<file path="src/rtl/timer_pwm.sv">
// Prescaled 32-bit timer with two shadowed PWM compare channels and a level IRQ.
// Optional input capture is built when TIMER_PWM_CAPTURE_EN is defined.
module timer_pwm #(
  parameter int PRESC_W = 16,
  parameter int CH_NUM  = 2
) (
  input  logic              clk,
  input  logic              rst_n,
  input  logic [7:0]        waddr_i,
  input  logic [31:0]       data_i,
  input  logic [3:0]        sel_i,
  input  logic              we_i,
  input  logic [7:0]        raddr_i,
  input  logic              rd_i,
`ifdef TIMER_PWM_CAPTURE_EN
  input  logic              capt_i,
`endif
  output logic [31:0]       data_o,
  output logic [CH_NUM-1:0] pwm_o,
  output logic              irq_timer_o
);

  localparam logic [7:0] A_CTRL   = 8'h00;
  localparam logic [7:0] A_PRESC  = 8'h04;
  localparam logic [7:0] A_PERIOD = 8'h08;
  localparam logic [7:0] A_CMP0   = 8'h0C;
  localparam logic [7:0] A_CNT    = 8'h14;
  localparam logic [7:0] A_STATUS = 8'h18;
`ifdef TIMER_PWM_CAPTURE_EN
  localparam logic [7:0] A_CAPT   = 8'h1C;
  localparam logic [7:0] CTRL_MASK   = 8'hFF;
  localparam logic [3:0] STATUS_MASK = 4'hF;
`else
  localparam logic [7:0] CTRL_MASK   = 8'h7F;
  localparam logic [3:0] STATUS_MASK = 4'h7;
`endif

  logic [7:0]         ctrl;
  logic [PRESC_W-1:0] presc;
  logic [PRESC_W-1:0] psc_cnt;
  logic [31:0]        period_sh;
  logic [31:0]        period_act;
  logic [31:0]        cmp_sh  [CH_NUM];
  logic [31:0]        cmp_act [CH_NUM];
  logic [31:0]        cnt;
  logic [3:0]         status;

  logic               en;
  logic               oneshot;
  logic [CH_NUM-1:0]  pol;
  logic [31:0]        wmask;
  logic               wr_ctrl, wr_presc, wr_period, wr_cnt, wr_status;
  logic [CH_NUM-1:0]  wr_cmp;
  logic               tick, wrap, reload;
  logic [CH_NUM-1:0]  cmp_hit;
  logic               capt_edge;
  logic [3:0]         status_set, status_clr;
  logic [31:0]        rd_data;

  assign en      = ctrl[0];
  assign oneshot = ctrl[1];
  assign pol     = ctrl[5 +: CH_NUM];
  assign wmask   = {{8{sel_i[3]}}, {8{sel_i[2]}}, {8{sel_i[1]}}, {8{sel_i[0]}}};

  always_comb begin
    wr_ctrl   = we_i && (waddr_i == A_CTRL);
    wr_presc  = we_i && (waddr_i == A_PRESC);
    wr_period = we_i && (waddr_i == A_PERIOD);
    wr_cnt    = we_i && (waddr_i == A_CNT);
    wr_status = we_i && (waddr_i == A_STATUS);
    for (int x = 0; x < CH_NUM; x++) begin
      wr_cmp[x] = we_i && (waddr_i == A_CMP0 + 8'(4 * x));
    end
  end

  // ">=" keeps the prescaler from running away if PRESC is lowered mid-count.
  // A CNT write on a tick cycle overrides the tick entirely.
  always_comb begin
    tick   = en && (psc_cnt >= presc);
    wrap   = tick && !wr_cnt && (cnt == period_act);
    reload = wrap || !en;
    for (int x = 0; x < CH_NUM; x++) begin
      cmp_hit[x] = tick && !wr_cnt &&
                   ((cnt + 32'd1 == cmp_act[x]) || (wrap && (cmp_act[x] == 32'd0)));
    end
    status_set = {capt_edge, cmp_hit, wrap};
    status_clr = (wr_status && sel_i[0]) ? (data_i[3:0] & STATUS_MASK) : 4'd0;
  end

  always_ff @(posedge clk or negedge rst_n) begin
    if (!rst_n) begin
      ctrl        <= '0;
      presc       <= '0;
      psc_cnt     <= '0;
      period_sh   <= '0;
      period_act  <= '0;
      cnt         <= '0;
      status      <= '0;
      pwm_o       <= '0;
      irq_timer_o <= 1'b0;
      for (int x = 0; x < CH_NUM; x++) begin
        cmp_sh[x]  <= '0;
        cmp_act[x] <= '0;
      end
    end else begin
      if (wr_ctrl && sel_i[0]) begin
        ctrl <= data_i[7:0] & CTRL_MASK;
      end else if (wrap && oneshot) begin
        ctrl[0] <= 1'b0;
      end

      if (wr_presc) begin
        presc <= (presc & ~wmask[PRESC_W-1:0]) | (data_i[PRESC_W-1:0] & wmask[PRESC_W-1:0]);
      end

      if (!en || tick) psc_cnt <= '0;
      else             psc_cnt <= psc_cnt + 1'b1;

      if (wr_period) period_sh <= (period_sh & ~wmask) | (data_i & wmask);
      for (int x = 0; x < CH_NUM; x++) begin
        if (wr_cmp[x]) cmp_sh[x] <= (cmp_sh[x] & ~wmask) | (data_i & wmask);
      end

      // Active copies track the shadows while stopped, otherwise only at wrap.
      if (reload) begin
        period_act <= period_sh;
        for (int x = 0; x < CH_NUM; x++) cmp_act[x] <= cmp_sh[x];
      end

      if (wr_cnt)       cnt <= (cnt & ~wmask) | (data_i & wmask);
      else if (wrap)    cnt <= '0;
      else if (tick)    cnt <= cnt + 32'd1;

      status <= (status & ~status_clr) | status_set;

      for (int x = 0; x < CH_NUM; x++) begin
        pwm_o[x] <= en ? ((cnt < cmp_act[x]) ^ pol[x]) : pol[x];
      end

      irq_timer_o <= |(status & {ctrl[7], ctrl[4:2]});
    end
  end

`ifdef TIMER_PWM_CAPTURE_EN
  logic        capt_s1, capt_s2, capt_s3;
  logic [31:0] capt;

  assign capt_edge = capt_s2 & ~capt_s3;

  always_ff @(posedge clk or negedge rst_n) begin
    if (!rst_n) begin
      capt_s1 <= 1'b0;
      capt_s2 <= 1'b0;
      capt_s3 <= 1'b0;
      capt    <= '0;
    end else begin
      capt_s1 <= capt_i;
      capt_s2 <= capt_s1;
      capt_s3 <= capt_s2;
      if (capt_edge) capt <= cnt;
    end
  end
`else
  assign capt_edge = 1'b0;
`endif

  always_comb begin
    rd_data = '0;
    case (raddr_i)
      A_CTRL:   rd_data = {24'd0, ctrl};
      A_PRESC:  rd_data = 32'(presc);
      A_PERIOD: rd_data = period_sh;
      A_CNT:    rd_data = cnt;
      A_STATUS: rd_data = {28'd0, status};
`ifdef TIMER_PWM_CAPTURE_EN
      A_CAPT:   rd_data = capt;
`endif
      default:  rd_data = '0;
    endcase
    for (int x = 0; x < CH_NUM; x++) begin
      if (raddr_i == A_CMP0 + 8'(4 * x)) rd_data = cmp_sh[x];
    end
  end

  always_ff @(posedge clk or negedge rst_n) begin
    if (!rst_n)    data_o <= '0;
    else if (rd_i) data_o <= rd_data;
  end

endmodule

</file>
<file path="config.mk">
export PLATFORM = ihp-sg13g2
export DESIGN_NAME = timer_pwm
export DESIGN_NICKNAME = d
export VERILOG_FILES = /design/src/rtl/timer_pwm.sv
export SDC_FILE = /design/constraint.sdc
export NUM_CORES = 1
export LEC_CHECK = 0
export ABC_AREA = 1
export BUFFER_PORTS_ARGS = -buffer_cell sg13g2_buf_1
export CAP_MARGIN = 20
export CELL_PAD_IN_SITES_DETAIL_PLACEMENT = 1
export CELL_PAD_IN_SITES_GLOBAL_PLACEMENT = 2
export CORE_MARGIN = 17
export CORE_UTILIZATION = 41
export CTS_BUF_LIST = sg13g2_buf_4
export DETAILED_ROUTE_END_ITERATION = 8
export GPL_TIMING_DRIVEN = 0
export PLACE_DENSITY_LB_ADDON = 0.1
export SYNTH_ARGS = -nofsm -noshare
export SYNTH_HDL_FRONTEND = slang
export SYNTH_SLANG_ARGS = --single-unit
</file>
<file path="constraint.sdc">
create_clock -name clk -period 3.6 [get_ports clk]
set_input_delay 0.9 -clock clk [delete_from_list [all_inputs] [get_ports clk]]
set_output_delay 0.9 -clock clk [all_outputs]
set_load 0.01 [all_outputs]
</file>
<file path="ihp-sg13g2_excerpts/config.mk">
# Excerpt of ihp-sg13g2/config.mk
# The design's config.mk overrides what is set with ?=.
export DONT_USE_CELLS += \
sg13g2_lgcp_1 \
sg13g2_sighold \
sg13g2_slgcp_1 \
sg13g2_dfrbp_2
export IO_PLACER_V ?= Metal2
export IO_PLACER_H ?= Metal3
export CORE_MARGIN ?= 17.5
export PLACE_DENSITY ?= 0.65
export MIN_ROUTING_LAYER    ?= Metal2
export MAX_ROUTING_LAYER    ?= Metal5
</file>
<file path="ihp-sg13g2_excerpts/tech.lef">
# Excerpt of ihp-sg13g2/lef/sg13g2_tech.lef
LAYER Metal1
  TYPE ROUTING ;
  DIRECTION HORIZONTAL ;
  PITCH 0.42 ;
  WIDTH 0.16 ;
END Metal1
LAYER Metal2
  TYPE ROUTING ;
  DIRECTION VERTICAL ;
  PITCH 0.48 ;
  WIDTH 0.20 ;
END Metal2
LAYER Metal3
  TYPE ROUTING ;
  DIRECTION HORIZONTAL ;
  PITCH 0.42 ;
  WIDTH 0.20 ;
END Metal3
LAYER Metal4
  TYPE ROUTING ;
  DIRECTION VERTICAL ;
  PITCH 0.48 ;
  WIDTH 0.20 ;
END Metal4
LAYER Metal5
  TYPE ROUTING ;
  DIRECTION HORIZONTAL ;
  PITCH 0.42 ;
  WIDTH 0.20 ;
END Metal5
# Excerpt of ihp-sg13g2/lef/sg13g2_stdcell.lef
SITE CoreSite
  CLASS CORE ;
  SIZE 0.48 BY 3.78 ;
END CoreSite
</file>
<file path="ihp-sg13g2_excerpts/setRC.tcl">
# Excerpt of ihp-sg13g2/setRC.tcl
# kohm/um and pF/um, for estimates until the routed wires are extracted.
set_layer_rc -layer Metal2 -resistance 2.53519E-03 -capacitance 1.69121E-04
set_layer_rc -layer Metal3 -resistance 1.54329E-03 -capacitance 1.82832E-04
set_layer_rc -layer Metal4 -resistance 6.31424E-04 -capacitance 1.66454E-04
set_layer_rc -layer Metal5 -resistance 6.84051E-04 -capacitance 8.57431E-05
set_wire_rc -signal -resistance 2.07259E-03 -capacitance 1.73072E-04
set_wire_rc -clock -resistance 2.48603E-03 -capacitance 1.44812E-04
</file>
<file path="ihp-sg13g2_excerpts/cells.lib">
/* An excerpt, not the whole library; the values are those that the flow read. It holds, for a
   selection of cell families, the type with the most total area after synthesis (run 1). It also
   covers part of the worst setup path after layout (run 1). Delay tables are given for some arcs of
   that path, cut to the rows and columns near its slews and loads. The other tables are samples,
   cut to their first index points. Everything else is left out. */
/* ihp-sg13g2/lib/sg13g2_stdcell_typ_1p20V_25C.lib */
library (sg13g2_stdcell_typ_1p20V_25C) {
  delay_model : table_lookup;
  capacitive_load_unit (1,pf);
  leakage_power_unit : "1pW";
  time_unit : "1ns";
  voltage_unit : "1V";
  nom_temperature : 25;
  nom_voltage : 1.2;
  operating_conditions (sg13g2_stdcell_typ_1p20V_25C) {
    process : 1;
    temperature : 25;
    voltage : 1.2;
  }
  power_lut_template (POWER_7x7ds1) {
    variable_1 : input_transition_time;
    variable_2 : total_output_net_capacitance;
  }
  lu_table_template (TIMING_DELAY_7x7ds1) {
    variable_1 : input_net_transition;
    variable_2 : total_output_net_capacitance;
  }
  power_lut_template (passive_POWER_7x1ds1) {
    variable_1 : input_transition_time;
  }
  cell (sg13g2_buf_4) {
    area : 14.5152;
    pin (X) {
      direction : "output";
      function : "A";
      timing () {
        related_pin : "A";
        timing_sense : positive_unate;
        timing_type : combinational;
        cell_fall (TIMING_DELAY_7x7ds1) {
          index_1 ("0.0186, 0.0966, 0.174");
          index_2 ("0.001, 0.0936, 0.156");
          values ( \
            "0.0624446, 0.126646, 0.162059", \
            "0.0998451, 0.165055, 0.200625", \
            "0.124525, 0.191821, 0.227359" \
          );
        }
      }
    }
    pin (A) {
      direction : "input";
      capacitance : 0.00370215;
      rise_capacitance : 0.0038592;
      fall_capacitance : 0.00354511;
    }
  }
  cell (sg13g2_dfrbpq_1) {
    area : 48.9888;
    cell_leakage_power : 510.516;
    pin (Q) {
      direction : "output";
      function : "IQ";
      timing () {
        related_pin : "CLK";
        timing_sense : non_unate;
        timing_type : rising_edge;
        cell_rise (TIMING_DELAY_7x7ds1) {
          index_1 ("0.0186, 0.0966");
          index_2 ("0.001, 0.0234");
          values ( \
            "0.156312, 0.221556", \
            "0.193883, 0.259702" \
          );
        }
      }
    }
    pin (CLK) {
      direction : "input";
      capacitance : 0.00276968;
      rise_capacitance : 0.00296935;
      fall_capacitance : 0.00253673;
      internal_power () {
        rise_power (passive_POWER_7x1ds1) {
          index_1 ("0.0186, 0.0966");
          values ( \
            "0.0110468, 0.0106605" \
          );
        }
      }
    }
    pin (D) {
      direction : "input";
      capacitance : 0.00141962;
      rise_capacitance : 0.00140953;
      fall_capacitance : 0.00142972;
    }
    pin (RESET_B) {
      direction : "input";
      capacitance : 0.00508666;
      rise_capacitance : 0.00509659;
      fall_capacitance : 0.00507838;
    }
    ff (IQ,IQN) {
      clear : "RESET_B'";
      clocked_on : "CLK";
      next_state : "D";
    }
  }
  cell (sg13g2_nand2_1) {
    area : 7.2576;
    cell_leakage_power : 81.2456;
    pin (Y) {
      direction : "output";
      function : "!(A*B)";
      timing () {
        related_pin : "A";
        timing_sense : negative_unate;
        timing_type : combinational;
        cell_fall (TIMING_DELAY_7x7ds1) {
          index_1 ("0.0186, 0.0966");
          index_2 ("0.001, 0.0234");
          values ( \
            "0.0301493, 0.124142", \
            "0.0529312, 0.165599" \
          );
        }
      }
      internal_power () {
        related_pin : "B";
        rise_power (POWER_7x7ds1) {
          index_1 ("0.0186, 0.0966");
          index_2 ("0.001, 0.0234");
          values ( \
            "0.00191815, 0.00206323", \
            "0.00176814, 0.00192937" \
          );
        }
      }
    }
    pin (A) {
      direction : "input";
      capacitance : 0.00288593;
      rise_capacitance : 0.00292764;
      fall_capacitance : 0.00284422;
    }
    pin (B) {
      direction : "input";
      capacitance : 0.00297812;
      rise_capacitance : 0.00309603;
      fall_capacitance : 0.0028602;
    }
  }
  cell (sg13g2_nand2_2) {
    area : 10.8864;
    pin (Y) {
      direction : "output";
      function : "!(A*B)";
      timing () {
        related_pin : "A";
        timing_sense : negative_unate;
        timing_type : combinational;
        cell_rise (TIMING_DELAY_7x7ds1) {
          index_1 ("0.0186, 0.0966");
          index_2 ("0.001, 0.0468, 0.078");
          values ( \
            "0.0204448, 0.0866931, 0.130066", \
            "0.0389719, 0.129352, 0.17423" \
          );
        }
      }
    }
    pin (A) {
      direction : "input";
      capacitance : 0.00559162;
      rise_capacitance : 0.00568422;
      fall_capacitance : 0.00549903;
    }
    pin (B) {
      direction : "input";
      capacitance : 0.00571313;
      rise_capacitance : 0.00595231;
      fall_capacitance : 0.00547395;
    }
  }
  cell (sg13g2_nand4_1) {
    area : 10.8864;
    pin (Y) {
      direction : "output";
      function : "!(A*B*C*D)";
      timing () {
        related_pin : "A";
        timing_sense : negative_unate;
        timing_type : combinational;
        cell_fall (TIMING_DELAY_7x7ds1) {
          index_1 ("0.0186, 0.0966, 0.174, 0.3294");
          index_2 ("0.001, 0.0234, 0.039");
          values ( \
            "0.0571422, 0.23621, 0.358715", \
            "0.0832838, 0.269501, 0.392465", \
            "0.101703, 0.302745, 0.426483", \
            "0.128065, 0.362824, 0.492718" \
          );
        }
      }
    }
    pin (A) {
      direction : "input";
      capacitance : 0.00287103;
      rise_capacitance : 0.00290247;
      fall_capacitance : 0.00283958;
    }
    pin (B) {
      direction : "input";
      capacitance : 0.00301034;
      rise_capacitance : 0.00310698;
      fall_capacitance : 0.00291369;
    }
    pin (C) {
      direction : "input";
      capacitance : 0.00302907;
      rise_capacitance : 0.00313842;
      fall_capacitance : 0.00291972;
    }
    pin (D) {
      direction : "input";
      capacitance : 0.00299934;
      rise_capacitance : 0.00312127;
      fall_capacitance : 0.00287742;
    }
  }
  cell (sg13g2_nor2_1) {
    area : 7.2576;
    pin (Y) {
      direction : "output";
      function : "!(A+B)";
      timing () {
        related_pin : "A";
        timing_sense : negative_unate;
        timing_type : combinational;
        cell_rise (TIMING_DELAY_7x7ds1) {
          index_1 ("0.0186, 0.0966, 0.174");
          index_2 ("0.001, 0.0234");
          values ( \
            "0.0419479, 0.172917", \
            "0.0656106, 0.20404", \
            "0.078468, 0.231196" \
          );
        }
      }
    }
    pin (A) {
      direction : "input";
      capacitance : 0.00304068;
      rise_capacitance : 0.00301218;
      fall_capacitance : 0.00306918;
    }
    pin (B) {
      direction : "input";
      capacitance : 0.00291906;
      rise_capacitance : 0.00299277;
      fall_capacitance : 0.00284534;
    }
  }
  cell (sg13g2_o21ai_1) {
    area : 9.072;
    cell_leakage_power : 126.64;
    pin (Y) {
      direction : "output";
      function : "!((A1+A2)*B1)";
    }
    pin (A1) {
      direction : "input";
      capacitance : 0.00337155;
      rise_capacitance : 0.00346418;
      fall_capacitance : 0.00327892;
    }
    pin (A2) {
      direction : "input";
      capacitance : 0.0033406;
      rise_capacitance : 0.00352754;
      fall_capacitance : 0.00315366;
    }
    pin (B1) {
      direction : "input";
      capacitance : 0.00320963;
      rise_capacitance : 0.00329962;
      fall_capacitance : 0.00311964;
    }
  }
  cell (sg13g2_xnor2_1) {
    area : 14.5152;
    pin (Y) {
      direction : "output";
      function : "!(A^B)";
      timing () {
        related_pin : "B";
        timing_sense : non_unate;
        timing_type : combinational;
        cell_rise (TIMING_DELAY_7x7ds1) {
          index_1 ("0.0966, 0.174, 0.3294");
          index_2 ("0.001, 0.0234");
          values ( \
            "0.0754391, 0.216223", \
            "0.0931871, 0.250497", \
            "0.117208, 0.310498" \
          );
        }
      }
    }
    pin (A) {
      direction : "input";
      capacitance : 0.00562179;
      rise_capacitance : 0.00565498;
      fall_capacitance : 0.0055886;
    }
    pin (B) {
      direction : "input";
      capacitance : 0.00508831;
      rise_capacitance : 0.00510961;
      fall_capacitance : 0.00506701;
    }
  }
}
</file>
## Word-level counts from Yosys, hierarchy flattened

Index checks and enable logic that the tools add are counted.

- Register bits: 302
- Latch bits: 0
- Bits in writable memories: 0
- Bits in read-only memories: 0
- Input port bits: 56
- Output and inout bits: 35
- Word-level logic and storage cells: 97
- Memories: 0

- $add $sub $neg: 2
- Multipliers: 0
- Divide/modulo/power cells: 0
- $lt $le $gt $ge: 3
- Equal/unequal tests: 15
- Shifts and indexed selects: 0
- Mux-type cells: 12
- Bitwise logic cells: 20
- Reduce and logical (&&, ||, !) cells: 30

Operators with widths:

| operator | count |
|---|---|
| bitwise AND 32 bit | 5 |
| two-way mux 32 bit | 5 |
| one-hot mux 32 bit (5 select lines) | 1 |
| OR 32 bit | 4 |
| == test 32 bit | 3 |
| logical NOT 32 bit | 2 |
| < comparator 32 bit | 2 |
| == test 8 x 5 -> 1 bit (second input constant) | 6 |
| adder 32 x 1 -> 32 bit (second input constant) | 1 |
| bitwise AND 16 bit | 2 |
| == test 8 x 4 -> 1 bit (second input constant) | 4 |
| inverter 32 bit | 1 |
| logical AND 1 bit | 17 |
| adder 16 x 1 -> 16 bit (second input constant) | 1 |
| == test 8 x 3 -> 1 bit (second input constant) | 2 |
| greater-or-equal comparator 16 bit | 1 |
| logical NOT 8 bit | 2 |
| two-way mux 16 bit | 1 |
| inverter 16 bit | 1 |
| OR 16 bit | 1 |
| bitwise AND 4 x 3 -> 4 bit | 1 |
| bitwise AND 4 bit | 1 |
| logical OR 1 bit | 4 |
| two-way mux 1 bit | 4 |
| 8 further kinds | 10 |

## Depth between registers and ports, before layout

Gate-level depths: netlist (run 1).

- Depth after elaboration: 9
- Depth in mapped cells: 28
- Gate-level depth less buffers: 25

## Worst setup path before layout (run 1)

Ideal clock, no wire load.

- Path type: reg2reg
- Start point: register cnt[1]
- End point: register status[2]
- Library setup time: 0.117 ns
- Arrival time: 2.475 ns
- Data required time: 3.483 ns
- Setup slack: 1.008 ns
- Cell stages (with the launch flop): 29
- Buffers on the path: 8
- Clock period less this slack: 2.592 ns
- Cells stage by stage: dfrbpq_1 > buf_8 > nand2_2 > nor3_2 > nand4_1 > buf_4 > nor3_2 > nand4_1 > buf_4 > nor3_2 > buf_8 > nand4_1 > buf_4 > nor3_2 > buf_8 > nand4_1 > buf_4 > nor3_2 > buf_8 > nand2_2 > nor2_2 > nor2_1 > nor2_2 > nand2_1 > nor2_2 > nand2_2 > nand2_2 > nand2_2 > nand2_1

- Longest elaborated chain between the ends: 6
- Elaborated cells between the ends (all ways): 8
- Classes of those cells: add/sub (1); eq/ne (2); bitwise (1); reduce/logical (4)

RTL lines:

| what | RTL line | RTL |
|---|---|---|
| start: declaration | 45 | `logic [31:0] cnt;` |
| start signal: assignment | 130 | `if (wr_cnt) cnt <= (cnt & ~wmask) \| (data_i & wmask);` |
| start signal: assignment | 132 | `else if (tick) cnt <= cnt + 32'd1;` |
| branches (longest 3 deep; another with adder 32 x 1 -> 32 bit) | -- |  |
| logical OR 1 bit (*) | 84 | `((cnt + 32'd1 == cmp_act[x]) \|\| (wrap && (cmp_act[x] == 32'd0)));` |
| logical AND 1 bit (*) | 83 | `cmp_hit[x] = tick && !wr_cnt &&` |
| OR 4 x 3 -> 4 bit (*) | 134 | `status <= (status & ~status_clr) \| status_set;` |
| end signal: assignment | 134 |  |
| end: declaration | 46 | `logic [3:0] status;` |

Mark *: on every way between the ends.
A chain may end at the register's enable or synchronous reset.

## Worst setup path in the final report (run 1)

Ends and elaborated chain as after synthesis.

## Cells and area after synthesis (run 1), for the excerpt's cell types

Instances and area:

| cell type | count | area (um2) |
|---|---|---|
| dfrbpq_1 | 301 | 14745.6 |
| nand2_1 | 378 | 2743.4 |
| o21ai_1 | 281 | 2549.2 |
| xnor2_1 | 75 | 1088.6 |
| nor2_1 | 146 | 1059.6 |
| nand4_1 | 34 | 370.1 |
| nand2_2 | 11 | 119.8 |
| buf_4 | 8 | 116.1 |
| types not in the excerpt (25) | 819 | 7322.3 |
| total | 2053 | 30114.8 |

## Cell delays on the worst setup path of the routed design (run 1)

With extracted wires. A load is pins plus wire; the timer also models wire resistance, so a delay can differ from the table's value at that load.

- Path type: reg2reg
- Launch clock arrival: 0.4544 ns

Arcs:

| cell type | pins | edge in and out | input wire delay (ns) | input slew (ns) | fanout | load (pF) | arc delay (ns) |
|---|---|---|---|---|---|---|---|
| dfrbpq_1 | CLK->Q | rise->rise | 0.0000 | 0.0464 | 1 | 0.0100 | 0.1960 |
| buf_8 | A->X | rise->rise | 0.0001 | 0.0501 | 6 | 0.0416 | 0.0869 |
| nand2_2 | B->Y | rise->fall | 0.0007 | 0.0341 | 3 | 0.0204 | 0.0815 |
| nor3_2 | C->Y | fall->rise | 0.0003 | 0.0724 | 4 | 0.0240 | 0.1681 |
| nand4_1 | A->Y | rise->fall | 0.0004 | 0.1822 | 1 | 0.0050 | 0.1394 |
| buf_4 | A->X | fall->fall | 0.0000 | 0.1132 | 6 | 0.0308 | 0.1260 |
| nor3_2 | C->Y | fall->rise | 0.0007 | 0.0396 | 5 | 0.0232 | 0.1538 |
| nand4_1 | A->Y | rise->fall | 0.0004 | 0.1772 | 1 | 0.0057 | 0.1448 |
| buf_4 | A->X | fall->fall | 0.0001 | 0.1188 | 5 | 0.0355 | 0.1311 |
| nor3_2 | C->Y | fall->rise | 0.0009 | 0.0432 | 1 | 0.0100 | 0.0946 |
| buf_8 | A->X | rise->rise | 0.0001 | 0.1050 | 7 | 0.0355 | 0.1099 |
| nand4_1 | A->Y | rise->fall | 0.0007 | 0.0338 | 1 | 0.0048 | 0.0931 |
| [5 not listed] | -- | -- | -- | -- | -- | -- | -- |
| buf_4 | A->X | fall->fall | 0.0000 | 0.0988 | 4 | 0.0234 | 0.1163 |
| nor3_2 | C->Y | fall->rise | 0.0003 | 0.0339 | 1 | 0.0114 | 0.0979 |
| buf_8 | A->X | rise->rise | 0.0002 | 0.1083 | 7 | 0.0400 | 0.1127 |
| nand3_1 | A->Y | rise->fall | 0.0008 | 0.0358 | 1 | 0.0029 | 0.0615 |
| buf_1 | A->X | fall->fall | 0.0000 | 0.0761 | 5 | 0.0377 | 0.1647 |
| xnor2_1 | B->Y | fall->rise | 0.0001 | 0.1220 | 1 | 0.0052 | 0.1085 |
| nand2_1 | A->Y | rise->fall | 0.0000 | 0.0930 | 1 | 0.0040 | 0.0668 |
| nor2_1 | A->Y | fall->rise | 0.0000 | 0.0473 | 1 | 0.0111 | 0.1107 |
| nand2_2 | A->Y | rise->fall | 0.0001 | 0.1119 | 1 | 0.0132 | 0.0844 |
| nand2_2 | A->Y | fall->rise | 0.0003 | 0.0638 | 1 | 0.0070 | 0.0416 |
| nand2_2 | A->Y | rise->fall | 0.0000 | 0.0325 | 1 | 0.0204 | 0.0755 |
| nand2_1 | A->Y | fall->rise | 0.0006 | 0.0811 | 1 | 0.0047 | 0.0529 |

- Arrival time: 3.6714 ns
- Data required time: 3.9385 ns
- Setup slack: 0.2671 ns

==> impl_metrics.env, run 1 <==
export IMPL_synth_area_leader_cell="dfrbpq_1"
export IMPL_wire_per_inst_um=41.3
export IMPL_vias=16017
export IMPL_status="finished with violations"
export IMPL_r2r_setup_slack_ps=270
export IMPL_synth_top_area_frac=0.490
export IMPL_place_hpwl_mm=79.9
export IMPL_die_area_um2=93000
export IMPL_insertion_delay_ps=470
export IMPL_post_route_util=0.457
export IMPL_cts_tree="done"
export IMPL_synth_cell_types=33
export IMPL_synthSimpleGateAreaFrac=0.201
export IMPL_fin_crit_ps=3330
export IMPL_syn_cell_area_um2=30100
export IMPL_rsz0062_at_grt="false"
export IMPL_dr_first_iter_drc_count=961
export IMPL_ys_ff_latch=301
export IMPL_drive_above_1_share=0.0699
export IMPL_cp_common_cell="nor3_2"
export IMPL_place_inst=2271
export IMPL_slew_violations=0
export IMPL_wl_metal3_mm=48.2
export IMPL_fillerInstances=5142
export IMPL_syn_to_final_growth_pct=10.2
export IMPL_wl_metal4_mm=2.79
export IMPL_fin_cells=2388
export IMPL_synth_top_cells_by_area="dfrbpq_1, nand2_1, o21ai_1, inv_1, a22oi_1"
export IMPL_holdPathStages=1
export IMPL_viasPerCell=6.71
export IMPL_hold_buffers=0
export IMPL_top_layer="Metal5"
export IMPL_worst_slew_pin_slew_ps=1140
export IMPL_p_int_uw=5780
export IMPL_port_buffers=86
export IMPL_setup_viol=0
export IMPL_hold_start="psc_cnt[0]"
export IMPL_synthXorXnorAreaFrac=0.0381
export IMPL_grt_pass1_wl_mm=141
export IMPL_synth_comb_area_leader="simple AND/OR/NAND/NOR gates"
export IMPL_h_tree_depth=4
export IMPL_clock_sinks=301
export IMPL_r2r_start="cnt[1]"
export IMPL_powerDensity_nw_per_um2=220
export IMPL_metal2_length_mm=47.6
export IMPL_yosysWarnings=1
export IMPL_drc=0
export IMPL_finClkSkew_ps=27.9
export IMPL_p_clk_frac=0.246
export IMPL_worstPathRequired_ps=3940
export IMPL_syn_num_nets=2109
export IMPL_hold_viol=0
export IMPL_crit_type="reg -> reg"
export IMPL_min_to="psc_cnt[0]"
export IMPL_whs_ps=286
export IMPL_grt_start_max_net_pins=17
export IMPL_pwr_share_comb=0.111
export IMPL_synth_seq_area_share=0.490
export IMPL_synth_area_mux_share=0.0205
export IMPL_period_share=0.926
export IMPL_dieHeight_um=305
export IMPL_nWellTaps=0
export IMPL_first_pass_iters=5
export IMPL_io_pins=91
export IMPL_place_area_um2=31700
export IMPL_violations="max-fanout violations"
export IMPL_core_rowCount=71
export IMPL_arrival_ps=3670
export IMPL_p_leak_uw=2.39
export IMPL_clk_path_buf_depth=3
export IMPL_netlist_instances=2053
export IMPL_ir_worst_vdd_v=0.00368
export IMPL_dieWidth_um=305
export IMPL_cpPeakStageDelay_ps=200
export IMPL_postLayoutCellArea_um2=33200
export IMPL_core_um2=72700
export IMPL_power_frac_seq=0.643
export IMPL_cts_root_buf="buf_4"
export IMPL_track_usage=0.138
export IMPL_first_global_vias=16831
export IMPL_postSynthAreaPerCell_um2=14.7
export IMPL_crit_family="simple AND/OR/NAND/NOR gates"
export IMPL_synth_compound_area_frac=0.164
export IMPL_swShare=0.209
export IMPL_gp_congestion=0.489
export IMPL_worst_path_max_fanout=8
export IMPL_cts_buffers=74
export IMPL_drv_fanout=1
export IMPL_critPathSlowestCell="dfrbpq_1"
export IMPL_slew_limit_headroom=0.547
export IMPL_layout_nets=2407
export IMPL_hp_class="reg -> reg"
export IMPL_critPathLaunchType="flip-flop"
export IMPL_grt_antenna_before_repair=0
export IMPL_overflow=0
export IMPL_ant_nets=0
export IMPL_r2r_end="status[2]"
export IMPL_start_util=0.415
export IMPL_reg2regPathDepth=28
export IMPL_cap_violations=0
export IMPL_antenna_cells=0
export IMPL_finalWirelength_mm=98.7
export IMPL_critPathBufInv=10
export IMPL_clk_pin_slew_ps=50
export IMPL_power_switching_uw=1520
export IMPL_cp_end_kind="flip-flop"
export IMPL_fmax_ghz=0.300
-- through the flow --
stage	total power (µW)	setup WS, ps	TNS, ps
6_report	7300	267	0
5_1_grt	7520	26.2	0
3_3_place_gp	5600	-5040	-1559150
2_1_floorplan	5220	1010	0
4_1_cts	7270	10.1	0
3_5_place_dp	5540	-1230	-94130
-- state kept, by name (all words and copies together), names as in the netlist --
register / count
pwm_o: 2
period_sh: 32
status: 3
cnt: 32
ctrl: 7
period_act: 32
cmp_act: 64
cmp_sh: 64
irq_timer_o: 1
psc_cnt: 16
data_o: 32
presc: 16
-- cell usage after synthesis, drive strengths merged --
library cell	count
nand4	34
nor2	153
mux2	34
nand2	389
or3	1
a21oi	58
dfrbpq	301
nand3	56
a22oi	112
and2	8
a221oi	37
a21o	9
xnor2	75
nand2b	17
o21ai	281
nor4	23
nand3b	2
nor2b	23
nor3	44
or2	1
xor2	4
inv	245
buf	146
-- cell type report --
class	instances	area (µm²)	share of cell area
repair buffers	222	1650	0.0499
clock buffers	81	1180	0.0354
clock inverters	32	201	0.00607
plain buffers	146	1270	0.0382
flip-flops and latches	301	14700	0.444
multi-input cells	1361	12800	0.386
inverters	245	1340	0.0405
-- worst max path at each step --
| stage | from | endpoint | slack, ps | cells after the start |
|---|---|---|---|---|
| floorplan | cnt[1] | status[2] | 1010 | 28 |
| global placement | rst_n | psc_cnt[15] | -5040 | 1 |
| detailed placement | waddr_i[7] | cnt[1] | -1230 | 16 |
| CTS | presc[1] | period_act[23] | 10 | 25 |
| global route | presc[1] | cmp_act[62] | 30 | 27 |
| finish | cnt[1] | status[2] | 270 | 28 |
-- power groups by stage --
stage               Clock [µW]  Sequential, µW  Combinational, µW
floorplan                    0            4740                482
global placement             0            4860                746
detailed placement           0            4750                789
CTS                       1790            4690                795
global route              1940            4700                884
finish                    1800            4700                809
-- logic make-up after synthesis --
kind of cell	Yosys count
flip-flops	301
multiplexers	34
buffers and inverters	391
AO/OA/AOI/OAI	497
AND/OR/NAND/NOR	751
XOR/XNOR	79
-- timing repair --
action,in CTS,in global routing
setup buffers,2,2
setup endpoints to repair,112,50
pin swaps,1,1
resized for setup,3,8
-- per-layer routing --
| metal | GRT usage | up-vias |
|---|---|---|
| Metal1 | - | 7740 |
| Metal2 | 0.313 | 7887 |
| Metal3 | 0.241 | 372 |
| Metal4 | 0.00269 | 18 |
| Metal5 | 0 | - |
-- worst register-to-register path: cells and delay by family (launching register included) --
family	cells	stage delay [ps]
DFF	1	200
buffers and inverters	10	1220
xor gates and xnor gates	1	110
and+or+nand+nor	17	1690
-- layout by cell type, fill, tap and decap left out, types with 56 or more instances in the layout --
| cell type | instances |
|---|---|
| inv_1 | 261 |
| dfrbpq_1 | 301 |
| nand2_1 | 377 |
| xnor2_1 | 75 |
| nand3_1 | 56 |
| buf_4 | 92 |
| o21ai_1 | 281 |
| nor2_1 | 146 |
| a22oi_1 | 112 |
| buf_1 | 327 |
| a21oi_1 | 57 |
Power figures use the tool's default switching activity.
==> inputs of run 2 (changes only) <==
--- a/config.mk
+++ b/config.mk
@@ -11,8 +11,8 @@
 export CELL_PAD_IN_SITES_DETAIL_PLACEMENT = 1
 export CELL_PAD_IN_SITES_GLOBAL_PLACEMENT = 2
 export CORE_MARGIN = 17
-export CORE_UTILIZATION = 41
-export CTS_BUF_LIST = sg13g2_buf_4
+export CORE_UTILIZATION = 40
+export CTS_BUF_LIST = sg13g2_buf_16
 export DETAILED_ROUTE_END_ITERATION = 8
 export GPL_TIMING_DRIVEN = 0
 export PLACE_DENSITY_LB_ADDON = 0.1
==> run 2 against run 1 <==
Power grew 18%. Cell area grew 2.6%. Non-clock buffer count grew 1. Critical path type is now in -> reg. Clock power grew 72%. The flow now finishes without violations. Fmax shrank 4.7%. Die area grew 2.2%. Utilization is essentially flat. Sequential cell count is the same. Sequential share of layout area shrank 1.1 points. Global-route usage shrank 0.22 points. Via count shrank 1.3%. Count of clock-buffer cells in the layout shrank 32.
==> impl_metrics.env, run 2 (synthesis results as in run 1) <==
export IMPL_start_util=0.404
export IMPL_io_pins=91
export IMPL_track_usage=0.136
export IMPL_drv_fanout=0
export IMPL_hold_viol=0
export IMPL_finalWirelength_mm=99.9
export IMPL_critPathSlowestCell="buf_1"
export IMPL_ir_worst_vdd_v=0.00912
export IMPL_worst_path_max_fanout=8
export IMPL_dr_first_iter_drc_count=955
export IMPL_multi_input_area_um2=12800
export IMPL_clk_pin_slew_ps=20
export IMPL_seqCellArea_um2=14700
export IMPL_ant_nets=0
export IMPL_gp_congestion=0.485
export IMPL_slew_limit_headroom=0.599
export IMPL_critPathBufInv=10
export IMPL_hp_class="reg -> reg"
export IMPL_insertion_delay_ps=280
export IMPL_status="finished clean"
export IMPL_crit_family="buffers and inverters"
export IMPL_worst_slew_pin_slew_ps=1010
export IMPL_worstPathRequired_ps=3740
export IMPL_period_share=0.972
export IMPL_clock_sinks=301
export IMPL_core_rowCount=72
export IMPL_dieHeight_um=308
export IMPL_p_leak_uw=2.50
export IMPL_power_switching_uw=1690
export IMPL_p_clk_frac=0.359
export IMPL_wire_per_inst_um=42.9
export IMPL_setup_viol=0
export IMPL_layout_setup_ws_ps=102
export IMPL_pwr_share_comb=0.094
export IMPL_first_global_vias=16398
export IMPL_core_um2=74600
export IMPL_r2r_setup_slack_ps=310
export IMPL_hold_buffers=0
export IMPL_dieWidth_um=308
export IMPL_cp_num_cells=18
export IMPL_finClkSkew_ps=10.7
export IMPL_rsz0062_at_grt="false"
export IMPL_final_common_cell="nand2_1"
export IMPL_cp_startpoint="waddr_i[0]"
export IMPL_viasPerCell=6.80
export IMPL_cpPeakStageDelay_ps=290
export IMPL_grt_antenna_before_repair=0
export IMPL_cap_violations=0
export IMPL_cts_tree="done"
export IMPL_h_tree_depth=3
export IMPL_layout_common_cells="nand2_1, buf_1, dfrbpq_1"
export IMPL_reg_largest_list="cmp_act: 64 flops, cmp_sh: 64 flops"
export IMPL_fmax_ghz=0.286
export IMPL_drc=0
export IMPL_cp_end_kind="flip-flop"
export IMPL_critPathLaunchType="input port"
export IMPL_grt_start_max_net_pins=9
export IMPL_layout_nets=2381
export IMPL_fin_crit_ps=3500
export IMPL_place_hpwl_mm=81.3
export IMPL_reg2regPathDepth=28
export IMPL_power_frac_seq=0.548
export IMPL_antenna_cells=0
export IMPL_slew_violations=0
export IMPL_post_place_ws_ps=-961
export IMPL_p_total_uw=8620
export IMPL_crit_path_end="cnt[26]"
export IMPL_cp_common_cell="buf_1"
export IMPL_syn_to_final_growth_pct=13.0
export IMPL_die_area_um2=95100
export IMPL_cts_buffers=47
export IMPL_r2r_end="status[2]"
export IMPL_swShare=0.196
export IMPL_arrival_ps=3640
export IMPL_overflow=0
export IMPL_nWellTaps=0
export IMPL_port_buffers=86
export IMPL_worstPathCellList="buf_1 > nor2_1 > inv_1 > nor4_2 > nand2_1 > buf_1 > buf_1 > and2_1 > buf_2 > nand2b_1 > buf_1 > nand2_1 > inv_1 > buf_2 > buf_1 > buf_1 > nand3_1 > o21ai_1"
export IMPL_r2r_start="cnt[1]"
export IMPL_fillerInstances=5203
export IMPL_vias=15814
export IMPL_p_int_uw=6920
export IMPL_crit_type="in -> reg"
export IMPL_whs_ps=279
export IMPL_setup_tns_ps=0
export IMPL_clk_path_buf_depth=3
export IMPL_cts_root_buf="buf_16"
export IMPL_drive_above_1_share=0.0529
export IMPL_post_route_util=0.456
export IMPL_first_pass_iters=5
export IMPL_grt_pass1_wl_mm=141
export IMPL_powerDensity_nw_per_um2=253
run 2: changes by cell type in the layout (fill, tap and decap cells not counted), sizes merged:
cell and change:
buf -31, inv -31
run 2: repair_timing:
item | in CTS | in global routing
endpoints found under the setup margin | 112 | 45
gates resized for setup | 3 | 9
pin swaps | 2 | 0
setup buffers | 3 | 0
run 2: metrics by stage:
stage                     instances  area, µm²
after global placement         2139      30700
after global routing           2326      34000
after detailed placement       2273      31700
final                          2326      34000
after floorplan                2053      30100
after CTS                      2326      34000
run 2: final cells by class:
type / count / area share
multi-input combinational: 1361 / 0.376
inverter: 245 / 0.0394
clock buffer: 49 / 0.0653
sequential: 301 / 0.433
buffer: 146 / 0.0373
timing repair buffer: 223 / 0.0487
clock inverter: 1 / 0.000320
run 2: how the worst min path moves through the flow:
| stage | startpoint | to | slack (ps) | cells after the start |
|---|---|---|---|---|
| after floorplan | psc_cnt[0] | psc_cnt[0] | 260 | 1 |
| after global placement | data_o[15] | data_o[15] | 280 | 2 |
| after detailed placement | presc[1] | presc[1] | 280 | 2 |
| after CTS | psc_cnt[0] | psc_cnt[0] | 290 | 1 |
| after global routing | psc_cnt[0] | psc_cnt[0] | 290 | 1 |
| final | psc_cnt[0] | psc_cnt[0] | 280 | 1 |
run 2: power groups by stage:
stage | sequential (µW) | clock [µW] | combinational, µW
6_report | 4720 | 3090 | 808
4_1_cts | 4720 | 3070 | 800
5_1_grt | 4720 | 3200 | 882
2_1_floorplan | 4740 | 0 | 482
3_3_place_gp | 4860 | 0 | 747
3_5_place_dp | 4750 | 0 | 794
run 2: layer usage:
| metal | part of all wire | wire [µm] | GRT usage |
|---|---|---|---|
| Metal4 | 0.035 | 3530 | 0.00125 |
| Metal3 | 0.49 | 48600 | 0.238 |
| Metal2 | 0.48 | 47700 | 0.310 |
| Metal5 | 0.00063 | 63 | 0 |
==> inputs of run 3 (changes only) <==
--- a/config.mk
+++ b/config.mk
@@ -16,6 +16,7 @@
 export DETAILED_ROUTE_END_ITERATION = 8
 export GPL_TIMING_DRIVEN = 0
 export PLACE_DENSITY_LB_ADDON = 0.1
+export SETUP_SLACK_MARGIN = 0.2
 export SYNTH_ARGS = -nofsm -noshare
 export SYNTH_HDL_FRONTEND = slang
 export SYNTH_SLANG_ARGS = --single-unit
==> run 3 against run 2 <==
Highest routed layer is now Metal4. Power increased by 0.15%. Global-route usage barely moved. Sequential cell count unchanged. Cell area rose by 0.41%. Non-clock buffer count increased by 14.
==> impl_metrics.env, run 3 (synthesis results as in run 1) <==
export IMPL_wl_metal4_mm=3.41
export IMPL_worst_slew_pin_slew_ps=998
export IMPL_drive_above_1_share=0.0564
export IMPL_holdPathStages=1
export IMPL_top_layer="Metal4"
export IMPL_dieWidth_um=308
export IMPL_layout_setup_ws_ps=333
export IMPL_cap_violations=0
export IMPL_place_hpwl_mm=81.3
export IMPL_grt_antenna_before_repair=0
export IMPL_track_usage=0.136
export IMPL_fin_cells=2340
export IMPL_slew_violations=0
export IMPL_p_leak_uw=2.49
export IMPL_status="finished clean"
export IMPL_cp_end_kind="flip-flop"
export IMPL_dr_first_iter_drc_count=991
export IMPL_worst_path_max_fanout=8
export IMPL_wl_metal3_mm=48.8
export IMPL_crit_type="in -> reg"
export IMPL_fmax_ghz=0.306
export IMPL_clock_sinks=301
export IMPL_die_area_um2=95100
export IMPL_hold_viol=0
export IMPL_reg_largest_list="cmp_act: 64 flops, cmp_sh: 64 flops"
export IMPL_metal2_length_mm=47.8
export IMPL_reg2regPathDepth=29
export IMPL_drv_fanout=0
export IMPL_first_global_vias=16398
export IMPL_setup_tns_ps=0
export IMPL_rsz0062_at_grt="false"
export IMPL_grt_start_max_net_pins=9
export IMPL_ant_nets=0
export IMPL_core_rowCount=72
export IMPL_start_util=0.404
export IMPL_port_buffers=86
export IMPL_period_share=0.908
export IMPL_fin_crit_ps=3270
export IMPL_hp_class="reg -> reg"
export IMPL_nWellTaps=0
export IMPL_clk_pin_slew_ps=20
export IMPL_worstPathRequired_ps=3740
export IMPL_drc=0
export IMPL_arrival_ps=3410
export IMPL_layout_common_cells="nand2_1, buf_1, dfrbpq_1"
export IMPL_layout_nets=2395
export IMPL_clk_path_buf_depth=3
export IMPL_syn_to_final_growth_pct=13.5
export IMPL_overflow=0
export IMPL_setup_viol=0
export IMPL_antenna_cells=0
export IMPL_insertion_delay_ps=280
export IMPL_finalWirelength_mm=100
export IMPL_grt_pass1_wl_mm=141
export IMPL_final_common_cell="nand2_1"
export IMPL_core_um2=74600
export IMPL_viasPerCell=6.79
export IMPL_vias=15879
export IMPL_place_inst=2273
export IMPL_cts_buffers=47
export IMPL_cts_root_buf="buf_16"
export IMPL_dieHeight_um=308
export IMPL_post_place_ws_ps=-961
export IMPL_finClkSkew_ps=10.6
export IMPL_ir_worst_vdd_v=0.00910
export IMPL_cts_tree="done"
export IMPL_p_total_uw=8630
export IMPL_io_pins=91
export IMPL_h_tree_depth=3
export IMPL_critPathLaunchType="input port"
export IMPL_powerDensity_nw_per_um2=252
export IMPL_gp_congestion=0.485
export IMPL_slew_limit_headroom=0.602
export IMPL_wire_per_inst_um=42.7
export IMPL_first_pass_iters=5
run 3: area by class of cell:
class / count / area, µm²
fillers: 5207 / 40400
clock buffers: 49 / 2220
flip-flops and latches: 301 / 14700
clock inverters: 1 / 10.9
plain buffers: 146 / 1280
inverters: 245 / 1340
multi-input cells: 1361 / 12800
repair buffers: 237 / 1780
run 3: worst max-delay path, cell delays in order:
cell and delay [ps]:
buf_1 50, nor2_1 80, inv_1 70, nor4_2 170
nand2_1 70, buf_1 180, buf_1 250, and2_1 140
buf_2 150, nand2b_1 60, buf_1 190, nand2_2 180
inv_1 100, buf_2 220, buf_1 190, buf_2 210
nand3_1 150, o21ai_1 60
run 3: per-stage QoR:
stage           util  hold WS [ps]  area, µm²
6_report       0.458           279      34200
2_1_floorplan      -           260      30100
3_3_place_gp   0.412           278      30700
3_5_place_dp   0.425           282      31700
5_1_grt        0.458           293      34200
4_1_cts        0.456           285      34000
run 3: timing repair:
item | in CTS | in global routing
setup buffers | 3 | 14
setup endpoints to repair | 122 | 92
hold endpoints to repair | 0 | 0
pin swaps | 2 | 5
resized for setup | 7 | 15
hold buffers | 0 | 0
run 3: worst paths after layout:
check / start / endpoint / slack, ps
max: waddr_i[0] / cnt[26] / 330
min: psc_cnt[0] / psc_cnt[0] / 280
max reg2reg: cnt[1] / status[1] / 410
min reg2reg: psc_cnt[0] / psc_cnt[0] / 280
max in group asynchronous: rst_n / ctrl[5] / 1640
min in group asynchronous: rst_n / cmp_act[57] / 1350
run 3: power breakdown:
group	switching, µW	internal (µW)
sequential	56.3	4660
clock	1100	1980
combinational	538	285
total	1700	6930
run 3: routing by layer:
layer	up-vias	track usage
Metal2	7834	0.310
Metal1	7658	-
Metal3	387	0.238
Metal4	0	0.00125
Metal5	-	0
